### src/rtl/cpu_pkg.sv
// cpu_pkg: shared state, forwarding and result-select encodings for the pipeline control
package cpu_pkg;
  typedef enum logic {RUN = 1'b0, MWAIT = 1'b1} mem_state_e;
  localparam logic [1:0] FWD_RF = 2'b00;
  localparam logic [1:0] FWD_W = 2'b01;
  localparam logic [1:0] FWD_M = 2'b10;
  localparam logic [1:0] RS_LOAD = 2'b01;
endpackage

### src/rtl/forward_unit.sv
// forward_unit: decode-comparator and execute-operand forwarding selects
module forward_unit
  import cpu_pkg::*;
(
  input  logic [4:0] Rs1D,
  input  logic [4:0] Rs2D,
  input  logic [4:0] Rs1E,
  input  logic [4:0] Rs2E,
  input  logic [4:0] RdM,
  input  logic [4:0] RdW,
  input  logic       RegWriteM,
  input  logic       RegWriteW,
  output logic       ForwardAD,
  output logic       ForwardBD,
  output logic [1:0] ForwardAE,
  output logic [1:0] ForwardBE
);
  logic m_ok, w_ok;
  always_comb begin
    m_ok = RegWriteM && RdM != 5'd0;
    w_ok = RegWriteW && RdW != 5'd0;
    ForwardAD = m_ok && RdM == Rs1D;
    ForwardBD = m_ok && RdM == Rs2D;
    ForwardAE = (m_ok && RdM == Rs1E) ? FWD_M : (w_ok && RdW == Rs1E) ? FWD_W : FWD_RF;
    ForwardBE = (m_ok && RdM == Rs2E) ? FWD_M : (w_ok && RdW == Rs2E) ? FWD_W : FWD_RF;
  end
endmodule

### src/rtl/hazard_ctrl.sv
// hazard_ctrl: pipeline stall/flush/forward control with data-memory wait FSM and stall counter
module hazard_ctrl
  import cpu_pkg::*;
#(
  parameter int MEM_TIMEOUT = 16,
  parameter int CNT_W = 32
) (
  input  logic             clk,
  input  logic             rst,
  input  logic [4:0]       Rs1D,
  input  logic [4:0]       Rs2D,
  input  logic [4:0]       Rs1E,
  input  logic [4:0]       Rs2E,
  input  logic [4:0]       RdE,
  input  logic [4:0]       RdM,
  input  logic [4:0]       RdW,
  input  logic             RegWriteE,
  input  logic             RegWriteM,
  input  logic             RegWriteW,
  input  logic [1:0]       ResultSrcE,
  input  logic [1:0]       ResultSrcM,
  input  logic             BranchD,
  input  logic             JumpD,
  input  logic             PCSrcD,
  input  logic             MemReqM,
  input  logic             MemAckM,
  output logic             StallF,
  output logic             StallD,
  output logic             StallE,
  output logic             StallM,
  output logic             FlushD,
  output logic             FlushE,
  output logic             FlushW,
  output logic             ForwardAD,
  output logic             ForwardBD,
  output logic [1:0]       ForwardAE,
  output logic [1:0]       ForwardBE,
  output logic             MemErr,
  output logic [CNT_W-1:0] StallCnt
);
  localparam int WW = $clog2(MEM_TIMEOUT + 1);
  localparam logic [WW-1:0] WMAX = WW'(MEM_TIMEOUT - 1);
  mem_state_e state_q, state_d;
  logic [WW-1:0] wcnt_q, wcnt_d;
  logic [CNT_W-1:0] stall_cnt_q, stall_cnt_d;
  logic fad, fbd;
  logic [1:0] fae, fbe;
  logic pending, in_wait, timeout, memstall, lwstall, brstall, dstall;
  forward_unit u_fwd (
    .Rs1D(Rs1D), .Rs2D(Rs2D), .Rs1E(Rs1E), .Rs2E(Rs2E),
    .RdM(RdM), .RdW(RdW), .RegWriteM(RegWriteM), .RegWriteW(RegWriteW),
    .ForwardAD(fad), .ForwardBD(fbd), .ForwardAE(fae), .ForwardBE(fbe)
  );
  always_comb begin
    pending = MemReqM && !MemAckM;
    in_wait = state_q == MWAIT;
    timeout = in_wait && pending && wcnt_q == WMAX;
    memstall = pending && !timeout;
    lwstall = ResultSrcE == RS_LOAD && RdE != 5'd0 && (RdE == Rs1D || RdE == Rs2D);
    brstall = BranchD && ((RegWriteE && RdE != 5'd0 && (RdE == Rs1D || RdE == Rs2D)) ||
              (ResultSrcM == RS_LOAD && RdM != 5'd0 && (RdM == Rs1D || RdM == Rs2D)));
    dstall = !memstall && (lwstall || brstall);
    StallF = !rst && (memstall || dstall);
    StallD = StallF;
    StallE = !rst && memstall;
    StallM = StallE;
    FlushD = rst || (!memstall && !dstall && (PCSrcD || JumpD));
    FlushE = rst || dstall;
    FlushW = rst || memstall;
    ForwardAD = !rst && fad;
    ForwardBD = !rst && fbd;
    ForwardAE = rst ? FWD_RF : fae;
    ForwardBE = rst ? FWD_RF : fbe;
    MemErr = !rst && timeout;
    state_d = in_wait ? ((!MemReqM || MemAckM || timeout) ? RUN : MWAIT) : (pending ? MWAIT : RUN);
    wcnt_d = (in_wait && state_d == MWAIT) ? ((wcnt_q == WMAX) ? wcnt_q : wcnt_q + 1'b1) : '0;
    stall_cnt_d = (StallF && !(&stall_cnt_q)) ? stall_cnt_q + 1'b1 : stall_cnt_q;
  end
  assign StallCnt = stall_cnt_q;
  always_ff @(posedge clk) begin
    if (rst) begin
      state_q <= RUN;
      wcnt_q <= '0;
      stall_cnt_q <= '0;
    end else begin
      state_q <= state_d;
      wcnt_q <= wcnt_d;
      stall_cnt_q <= stall_cnt_d;
    end
  end
endmodule
### config.mk
export PLATFORM = ihp-sg13g2
export DESIGN_NAME = hazard_ctrl
export DESIGN_NICKNAME = d
export VERILOG_FILES = /design/src/rtl/cpu_pkg.sv /design/src/rtl/forward_unit.sv /design/src/rtl/hazard_ctrl.sv
export SDC_FILE = /design/constraint.sdc
export NUM_CORES = 1
export LEC_CHECK = 0
export ABC_AREA = 1
export BUFFER_PORTS_ARGS = -buffer_cell sg13g2_buf_4
export CORE_ASPECT_RATIO = 1.25
export CORE_MARGIN = 17
export CORE_UTILIZATION = 50
export DETAILED_ROUTE_END_ITERATION = 7
export GPL_TIMING_DRIVEN = 0
export PLACE_DENSITY_LB_ADDON = 0.12
export SLEW_MARGIN = 25
export SYNTH_ARGS = -nofsm -noshare
export SYNTH_HDL_FRONTEND = slang
export SYNTH_HIERARCHICAL = 1
export SYNTH_SLANG_ARGS = --single-unit
### constraint.sdc
create_clock -name clk -period 3.7 [get_ports clk]
set_clock_uncertainty 0.05 [all_clocks]
set_input_delay 0.555 -clock clk [delete_from_list [all_inputs] [get_ports clk]]
set_output_delay 0.555 -clock clk [all_outputs]
set_load 0.02 [all_outputs]
==> results by group, run 1 <==
Placement
  – Cell Area, Placed: 6950 um2
  – Final HPWL DP: 10400 um
  – Buffers added on ports: between 90 and 100
  – Final GP Congestion: around 0.58

Floorplanning
  – Die area: approximately 19000 um2
  – Die height: approximately 150 um
  – Initial Utilization: 0.525
  – Die X: 125 um
  – FP Rows: 29
  – Num tapcells: 0
  – Core Area: around 10000 um2
  – Ports: 95

Clocking
  – Cts hold-fix bufs: 0
  – CTS clk-pin slew, worst paths: 0.04 ns
  – Root buf cell: buf_4
  – Skew-Pair Late Insertion Delay: approximately 0.23 ns
  – CTS Sinks: 38
  – CTS tree: done
  – Total CTS buffers: 9
  – # H-tree levels: 3
  – Clk buf depth: 2

Logic synthesis
  – Cell count after synthesis: between 400 and 500
  – Cell variety after synth: 27
  – Sequential fraction of the synthesis area: 0.356
  – Mapped Area: roughly 5200 um2
  – Mean Syn Cell Area: about 13 um2
  – #FFs+latches synth: 38
  – Yosys warnings: 4

Power
  – Clock power share: 0.215
  – Flop pwr share: 0.641
  – Peak supply drop: between 1.5 and 2 mV
  – Internal: 710 uW
  – Comb power frac: 0.145
  – Switching share of power: 0.185
  – Net switching power: between 150 and 200 uW
  – Power Density: between 100 and 150 nW/um2
  – Total Power: 872 uW
  – Leakage: between 0.2 and 0.25 uW

Global routing
  – Grt ovf: 0
  – First-pass GRT wire length: between 15000 and 20000 um
  – Total GRT Usage: 0.0950
  – Metal4 usage: 0
  – Metal2 Use GR: 0.265
  – Initial antenna violation count: 0
  – Vias in the first global route: between 2000 and 3000
  – GR Util Metal3: 0.132
  – Largest net degree at the start of global routing: 9
  – Most used routing layer: Metal2

Setup path
  – Crit start category: register
  – Arr. time, crit path: between 3 and 4 ns
  – Critical path class: register to register
  – CP Capture Type: register
  – Worst Path Max Fanout: 8
  – CP max stage delay: ~0.30 ns
  – Slowest CP cell: nand4_1
  – Cell mode on critical path: nor3_2
  – CP Cell Sequence: nand2_2 > nor3_2 > nand4_1 > nor3_2 > nand4_1 > nor3_2 > nand4_1 > buf_2 > nor3_2 > nand4_1 > nor3_2 > nor2_2 > buf_1 > buf_8 > buf_1 > o21ai_1
  – Critical path required time: between 3 and 4 ns

Route
  – DRT Metal2 WL: a little under 7000 um
  – DR pass1 iterations: 4
  – Metal4 wire len: between 400 and 500 um
  – DRT antenna net count: 0
  – Post-route DRC: 0
  – Initial detailed-routing violation count: 151
  – Vias post-DR: approximately 3000
  – WL/cell: between 20 and 25 um
  – Final wirelength: about 12000 um
  – Detail Route Metal3 WL: between 4000 and 5000 um
  – Vias per Instance: roughly 5.5

Timing
  – Final Cycle Share: 0.888
  – Final Hold Fails: 0
  – Slew Viols, Final: 0
  – Max Freq: about 300 MHz
  – Max-fanout violation count: 0
  – Unrepaired setup endpoints after global routing: no
  – Final setup viols: 0
  – Fin Setup TNS: 0 ns
  – Slew @ Worst Pin: roughly 0.28 ns
  – Crit path time final: around 3.3 ns
  – Max_slew headroom: 0.889

Finish
  – Final Net Count: approximately 600
  – Share of layout cells above drive strength 1: 0.215
  – Antenna fix cells: 0
  – Design Area, Final: ~7100 um2
  – Area grow syn2layout: 36.1%

Job
  – Max Cap Violations: 0

Outcome
  – Status: finished clean

Min path
  – Worst Hold Class: register to register
-- power by group through the flow --
| stage | combinational [uW] | clock (uW) | sequential, uW |
|---|---|---|---|
| floorplan | 59.7 | 0 | 566 |
| global placement | 118 | 0 | 566 |
| detailed placement | 125 | 0 | 566 |
| CTS | 125 | 191 | 559 |
| global route | 137 | 212 | 558 |
| finish | 126 | 187 | 559 |
-- through the flow --
step	cells	util	hold WS (ns)	setup WS (ns)
final	559	0.715	0.227	0.414
after global routing	559	0.715	0.250	0.0675
after CTS	556	0.713	0.230	0.277
after detailed placement	545	0.698	0.216	0.315
after global placement	531	0.688	0.216	0.708
after floorplan	438	-	0.204	1.23
-- cells in the mapped netlist --
library cell	number	area [um2]
nor2b_1	15	136
nor2_1	36	261
buf_8	3	70.8
inv_1	49	267
nand2_2	3	32.7
nand3_1	39	354
o21ai_1	15	136
buf_1	7	50.8
nand2_1	72	523
and2_1	1	9.07
dfrbpq_1	38	1860
nor3_1	15	136
a22oi_1	7	75.9
xnor2_1	41	595
a21o_1	1	12.7
nand4_1	9	98.0
and3_1	1	12.7
a221oi_1	2	29.0
xor2_1	14	203
nor4_1	5	54.4
nor3_2	7	114
buf_2	2	18.1
nor2_2	1	10.9
tiehi	1	7.26
nand2b_1	2	18.1
or2_2	1	10.9
a21oi_1	14	127
-- what timing repair did --
item                                    CTS  global route
setup buffers                             0             3
endpoints found under the setup margin    0            10
gates resized for setup                   0             0
-- placed cells by master, fill, tap and decap left out, drive strengths merged, types with 2 or more instances in the layout --
master,synthesis,layout
buf,12,131
nand2,75,75
inv,49,51
xnor2,41,41
nand3,39,39
dfrbpq,38,38
tiehi,1,38
nor2,37,37
nor3,22,22
nor2b,15,15
o21ai,15,15
xor2,14,14
a21oi,14,14
nand4,9,9
a22oi,7,7
nor4,5,5
a221oi,2,2
nand2b,2,2
-- critical path, delay by kind of cell, from the launching register on --
family / cells / cell delay, ns
simple gates: 11 / 2.16
buf+inv: 4 / 0.59
compound gates: 1 / 0.13
flops: 1 / 0.24
-- worst paths after layout --
path / startpoint / endpoint / slack (ns) / cells past startpoint
max reg2reg: StallCnt[0] / StallCnt[16] / 0.41 / 16
max: StallCnt[0] / StallCnt[16] / 0.41 / 16
min reg2reg: wcnt_q[4] / wcnt_q[4] / 0.23 / 2
min: wcnt_q[4] / wcnt_q[4] / 0.23 / 2
-- kinds of logic after synthesis --
kind of cell              Yosys count  synth area share
other                               1           0.00139
and+or+nand+nor                   207             0.339
xor gates and xnor gates           55             0.153
buffers and inverters              61            0.0778
AOI/OAI and AO/OA                  39            0.0729
DFF                                38             0.356
-- registers in the layout, indices dropped and copies added, names as in the netlist --
register	flops
wcnt_q	5
StallCnt	32
in_wait	1
-- cell type report --
cell class | instances | area [um2]
inverter | 49 | 267
tie | 38 | 276
fill | 512 | 2830
clock inverter | 2 | 10.9
buffer | 12 | 140
clock buffer | 9 | 131
sequential | 38 | 1860
timing repair buffer | 110 | 1480
multi-input combinational | 301 | 2950
-- routing by layer --
metal / vias up / share of wire
Metal5: - / 0
Metal4: 0 / 0.038
Metal3: 93 / 0.40
Metal2: 1351 / 0.56
Metal1: 1611 / -
(Power assumes the default switching activity.)
==> run 2, diff against run 1 <==
Settings changed: CORE_UTILIZATION 50 to 49.
Clock period 3.7 ns to 2.7 ns, I/O delays scaled along.
==> results by group, run 2 (same netlist as run 1, synthesis figures left out) <==
Finish
  – Max reg flops: 32 (unchanged)
  – Area grow syn2layout: 45.2% (was 36.1%)
  – Multi-input logic area: 2960 um2 (was 2950 um2)
  – Final core occ: 0.730 (was 0.715)
  – Share of layout cells above drive strength 1: 0.216 (was 0.215)
  – Leading cell type in the layout, fill and taps excluded: buf_4 (unchanged)
  – Antenna fix cells: 0 (unchanged)
  – Non-Filler Instances: 620 (was 559)
  – Final Net Count: 669 (was 608)
  – Design Area, Final: 7590 um2 (was 7110 um2)
  – Sequential standard cell area: 1870 um2 (was 1860 um2)
  – Commonest non-fill, non-tap cells in the layout: buf_4 (103), buf_1 (74), nand2_1 (72), inv_1 (51), xnor2_1 (41) (was buf_4 (102), nand2_1 (72), inv_1 (51), xnor2_1 (41), nand3_1 (39))
  – # fillers: 504 (was 512)

Placement
  – Final GP Congestion: 0.571 (was 0.579)
  – Cell Area, Placed: 6950 um2 (unchanged)
  – Placed insts: 545 (unchanged)
  – Buffers added on ports: 93 (unchanged)
  – Final HPWL DP: 9840 um (was 10400 um)

Setup path
  – Worst setup path startpoint: StallCnt[3] (was StallCnt[0])
  – Crit start category: register (unchanged)
  – Slowest CP cell: dfrbpq_1 (was nand4_1)
  – Critical path buffer and inverter count: 26 (was 4)
  – FF-to-FF path depth: 31 (was 16)
  – FF-to-FF End: StallCnt[6] (was StallCnt[16])
  – R2R setup slack: 0.02 ns (was 0.41 ns)
  – Crit-path leading delay family: buffers and inverters (was simple AND/OR/NAND/NOR gates)
  – CP Capture Point: StallCnt[6] (was StallCnt[16])
  – RR Startpoint: StallCnt[3] (was StallCnt[0])
  – Instance count on the critical path: 31 (was 16)
  – Cell mode on critical path: buf_1 (was nor3_2)
  – Worst Path Max Fanout: 4 (was 8)
  – Critical path required time: 2.76 ns (was 3.74 ns)
  – CP max stage delay: 0.22 ns (was 0.30 ns)
  – Arr. time, crit path: 2.74 ns (was 3.32 ns)
  – Critical path class: register to register (unchanged)
  – CP Capture Type: register (unchanged)

Power
  – Internal: 977 uW (was 710 uW)
  – Power Density: 157 nW/um2 (was 123 nW/um2)
  – Leakage: 0.224 uW (was 0.219 uW)
  – Comb power frac: 0.147 (was 0.145)
  – Total Power: 1190 uW (was 872 uW)
  – Flop pwr share: 0.641 (about the same)
  – Net switching power: 217 uW (was 162 uW)
  – Peak supply drop: 2.33 mV (was 1.51 mV)
  – Switching share of power: 0.182 (was 0.185)
  – Clock power share: 0.212 (was 0.215)

Clocking
  – # H-tree levels: 3 (unchanged)
  – Cts hold-fix bufs: 0 (unchanged)
  – CTS clk-pin slew, worst paths: 0.04 ns (about the same)
  – CTS tree: done (unchanged)
  – Root buf cell: buf_4 (unchanged)
  – Total CTS buffers: 9 (unchanged)
  – Clk buf depth: 2 (unchanged)
  – Skew-Pair Late Insertion Delay: 0.23 ns (about the same)
  – CTS Sinks: 38 (unchanged)

Timing
  – Slew @ Worst Pin: 0.202 ns (was 0.279 ns)
  – Hold WS: 0.227 ns (about the same)
  – Max Freq: 373 MHz (was 304 MHz)
  – Max_slew headroom: 0.920 (was 0.889)
  – Slew Viols, Final: 0 (unchanged)
  – Max-fanout violation count: 0 (unchanged)
  – Final Hold Fails: 0 (unchanged)
  – Crit path time final: 2.68 ns (was 3.29 ns)
  – Final Cycle Share: 0.994 (was 0.888)
  – Final setup viols: 0 (unchanged)

Job
  – Max Cap Violations: 0 (unchanged)

Floorplanning
  – Core Area: 10400 um2 (was 9940 um2)
  – Ports: 95 (unchanged)
  – Die height: 149 um (was 148 um)
  – Initial Utilization: 0.503 (was 0.525)
  – Num tapcells: 0 (unchanged)
  – Die area: 18900 um2 (was 18600 um2)
  – FP Rows: 30 (was 29)
  – Die X: 126 um (was 125 um)

Global routing
  – Grt ovf: 0 (unchanged)
  – Vias in the first global route: 3073 (was 2965)
  – First-pass GRT wire length: 19900 um (was 19500 um)
  – Largest net degree at the start of global routing: 9 (unchanged)
  – Initial antenna violation count: 0 (unchanged)
  – Total GRT Usage: 0.0961 (was 0.0950)

Route
  – Initial detailed-routing violation count: 157 (was 151)
  – WL/cell: 21.2 um (was 22.0 um)
  – Vias per Instance: 5.20 (was 5.47)
  – Post-route DRC: 0 (unchanged)
  – Final wirelength: 13100 um (was 12300 um)
  – DRT antenna net count: 0 (unchanged)
  – DR pass1 iterations: 4 (unchanged)
  – Vias post-DR: 3227 (was 3055)

Min path
  – Worst Hold Class: register to register (unchanged)

Outcome
  – Status: finished clean (unchanged)
-- run 2: changes by cell type in the layout (fill, tap and decap cells not counted) --
cell	previous run	this run
buf_2	3	12
nor3_1	15	14
nor3_2	7	8
dfrbpq_1	38	35
buf_4	102	103
dfrbpq_2	0	3
buf_1	23	74
-- run 2: worst min-delay path by stage --
stage	start	end	slack (ns)	cells past startpoint
final	wcnt_q[4]	wcnt_q[4]	0.23	2
after global routing	wcnt_q[4]	wcnt_q[4]	0.24	2
after CTS	wcnt_q[4]	wcnt_q[4]	0.23	2
after detailed placement	wcnt_q[4]	wcnt_q[4]	0.21	2
after global placement	wcnt_q[4]	wcnt_q[4]	0.22	2
after floorplan	wcnt_q[4]	wcnt_q[4]	0.20	2
-- run 2: stage by stage --
step                setup TNS, ns  worst slack, ns
CTS                             0           0.0141
global route                -1.31           -0.136
detailed placement         -11.82           -0.640
global placement            -6.42           -0.321
finish                          0           0.0154
floorplan                       0            0.233
-- run 2: repair_timing --
| action | 4_1_cts | 5_1_grt |
|---|---|---|
| cloned | 0 | 0 |
| endpoints found under the setup margin | 32 | 32 |
| gates resized for setup | 3 | 12 |
| pin swaps | 9 | 14 |
| setup buffers | 28 | 44 |
-- run 2: final cells by class --
type	count	share of cell area
repair buffers	171	0.256
clock inverters	2	0.00143
clock buffers	9	0.0172
plain buffers	12	0.0184
multi-input cells	301	0.390
flip-flops and latches	38	0.246
tie cells	38	0.0363
inverters	49	0.0351
-- run 2: layer usage --
layer | share of wire | wire, um | up-vias | global-route usage
Metal4 | 0.082 | 1080 | 0 | 0.00178
Metal3 | 0.40 | 5240 | 122 | 0.134
Metal1 | - | - | 1739 | -
Metal5 | 0 | 0 | - | 0
Metal2 | 0.52 | 6830 | 1366 | 0.266
-- run 2: power groups by stage --
stage	Sequential, uW	Combinational, uW	Clock [uW]
2_1_floorplan	776	81.7	0
3_3_place_gp	775	161	0
3_5_place_dp	775	170	0
4_1_cts	766	171	260
5_1_grt	765	192	285
6_report	766	175	253
-- run 2: tightest hold or removal path, stage by stage (launching register included) --
cell and delay (ns):
dfrbpq_1 0.18, inv_1 0.03, nor3_1 0.04
==> run 3, diff against run 2 <==
Settings changed: CORE_UTILIZATION 49 to 50, CTS_BUF_LIST from default to sg13g2_buf_8, MAX_ROUTING_LAYER from default to Metal4.
Clock period 2.7 ns to 3.1 ns, I/O delays scaled along.
==> results by group, run 3 (same netlist as run 1, synthesis figures left out) <==
Outcome
  – Status: finished clean (unchanged)

Job
  – Max Cap Violations: 0 (unchanged)

Clocking
  – CTS clk-pin slew, worst paths: 0.03 ns (was 0.04 ns)
  – Clk buf depth: 2 (unchanged)
  – Root buf cell: buf_8 (was buf_4)
  – # H-tree levels: 3 (unchanged)
  – Total CTS buffers: 9 (unchanged)
  – Skew-Pair Late Insertion Delay: 0.17 ns (was 0.23 ns)
  – CTS tree: done (unchanged)
  – Cts hold-fix bufs: 0 (unchanged)
  – CTS Sinks: 38 (unchanged)

Timing
  – Final WS setup: 0.281 ns (was 0.0154 ns)
  – Max Freq: about 350 MHz
  – Hold WS: 0.222 ns (was 0.227 ns)
  – Slew @ Worst Pin: 0.219 ns (was 0.202 ns)
  – Crit path time final: around 2.8 ns
  – Max_slew headroom: 0.913 (was 0.920)
  – Max-fanout violation count: 0 (unchanged)
  – Final Cycle Share: 0.909
  – Final Hold Fails: 0 (unchanged)
  – Slew Viols, Final: 0 (unchanged)
  – Final setup viols: 0 (unchanged)

Setup path
  – Cell mode on critical path: buf_1 (unchanged)
  – CP Capture Type: output pin (was register)
  – Crit start category: input port (was register)
  – CP Cell Sequence: buf_4 > buf_1 > xor2_1 > a221oi_1 > nand4_1 > o21ai_1 > nand4_1 > o21ai_1 > nand2_1 > nand2_1 > buf_1 > buf_1 > buf_1 > nor2_1 > buf_4
  – Crit-path leading delay family: buffers and inverters (unchanged)
  – CP max stage delay: 0.20 ns (was 0.22 ns)
  – Arr. time, crit path: 2.30 ns (was 2.74 ns)
  – Worst Path Max Fanout: 8 (was 4)
  – Critical path class: input port to output pin (was register to register)
  – Critical path required time: 2.58 ns (was 2.76 ns)
  – Critical path buffer and inverter count: 6 (was 26)
  – Slowest CP cell: buf_1 (was dfrbpq_1)

Finish
  – Area grow syn2layout: 39.8% (was 45.2%)
  – Multi-input logic area: 2960 um2 (unchanged)
  – Share of layout cells above drive strength 1: 0.216 (about the same)
  – Antenna fix cells: 0 (unchanged)
  – Max reg flops: 32 (unchanged)
  – Final Net Count: 622 (was 669)
  – Leading cell type in the layout, fill and taps excluded: buf_4 (unchanged)
  – Non-Filler Instances: 573 (was 620)
  – # fillers: 499 (was 504)
  – Final core occ: 0.735 (was 0.730)
  – Sequential standard cell area: 1860 um2 (was 1870 um2)
  – Commonest non-fill, non-tap cells in the layout: buf_4 (93), nand2_1 (72), inv_1 (51), xnor2_1 (41), nand3_1 (39) (was buf_4 (103), buf_1 (74), nand2_1 (72), inv_1 (51), xnor2_1 (41))

Global routing
  – GR Util Metal3: 0.130 (was 0.134)
  – First-pass GRT wire length: 19900 um (about the same)
  – Grt ovf: 0 (unchanged)
  – Largest net degree at the start of global routing: 9 (unchanged)
  – Total GRT Usage: 0.135 (was 0.0961)
  – Initial antenna violation count: 0 (unchanged)
  – Vias in the first global route: 3000 (was 3073)
  – Metal4 usage: 0.00205 (was 0.00178)
  – Most used routing layer: Metal2 (unchanged)
  – Metal2 Use GR: 0.274 (was 0.266)

Placement
  – Placed insts: 545 (unchanged)
  – Pre-CTS setup slack: -0.285 ns (was -0.640 ns)
  – Final HPWL DP: 10400 um (was 9840 um)
  – Final GP Congestion: 0.727 (was 0.571)
  – Buffers added on ports: 93 (unchanged)

Floorplanning
  – Initial Utilization: 0.525 (was 0.503)
  – Ports: 95 (unchanged)
  – Die height: 148 um (was 149 um)
  – Die area: 18600 um2 (was 18900 um2)
  – Die X: 125 um (was 126 um)
  – Core Area: 9940 um2 (was 10400 um2)
  – FP Rows: 29 (was 30)
  – Num tapcells: 0 (unchanged)

Route
  – Vias post-DR: 3096 (was 3227)
  – Post-route DRC: 0 (unchanged)
  – Vias per Instance: 5.40 (was 5.20)
  – WL/cell: 22.2 um (was 21.2 um)
  – Initial detailed-routing violation count: 149 (was 157)
  – DRT antenna net count: 0 (unchanged)
  – Final wirelength: 12700 um (was 13100 um)
  – DR pass1 iterations: 4 (unchanged)

Power
  – Leakage: 0.210 uW (was 0.224 uW)
  – Power Density: 159 nW/um2 (was 157 nW/um2)
  – Peak supply drop: 2.45 mV (was 2.33 mV)
  – Total Power: 1170 uW (was 1190 uW)

Min path
  – Worst Hold Class: register to register (unchanged)
run 3: worst paths after layout:
kind,slack [ns],from,cells after the start,end
worst min-delay path,0.22,wcnt_q[4],2,wcnt_q[4]
worst min register to register,0.22,wcnt_q[4],2,wcnt_q[4]
worst max register to register,0.29,StallCnt[0],17,StallCnt[3]
worst max-delay path,0.28,RdM[4],15,FlushD
run 3: through the flow:
| step | cell area, um2 | TNS (ns) |
|---|---|---|
| after global placement | 6840 | 0 |
| after CTS | 7210 | 0 |
| after global routing | 7310 | -0.0447 |
| after floorplan | 5490 | 0 |
| final | 7310 | 0 |
| after detailed placement | 6950 | -2.89 |
run 3: repair_timing:
item                       CTS  global route
setup buffers                5            12
pin swaps                    4             9
setup endpoints to repair   19            23
gates resized for setup      0             3
run 3: power by group:
group,internal [uW],switching [uW],total (uW)
Combinational,74.6,75.7,150
Sequential,668,1.87,670
Clock,215,130,345
run 3: area by class of cell:
| cell class | instances | share of cell area |
|---|---|---|
| Sequential cell | 38 | 0.255 |
| Inverter | 49 | 0.0365 |
| Tie cell | 38 | 0.0377 |
| Buffer | 12 | 0.0191 |
| Clock inverter | 2 | 0.00149 |
| Clock buffer | 9 | 0.0291 |
| Timing Repair Buffer | 124 | 0.217 |
| Multi-Input combinational cell | 301 | 0.405 |
run 3: worst min-delay path: stages (launching register included):
cell and delay [ns]:
dfrbpq_1 0.17, inv_1 0.03, nor3_1 0.03
run 3: per-layer routing:
| layer | vias up | routed length, um | part of all wire |
|---|---|---|---|
| Metal5 | - | 0 | 0 |
| Metal4 | 0 | 709 | 0.056 |
| Metal3 | 115 | 5020 | 0.40 |
| Metal2 | 1337 | 6970 | 0.55 |
| Metal1 | 1644 | - | - |
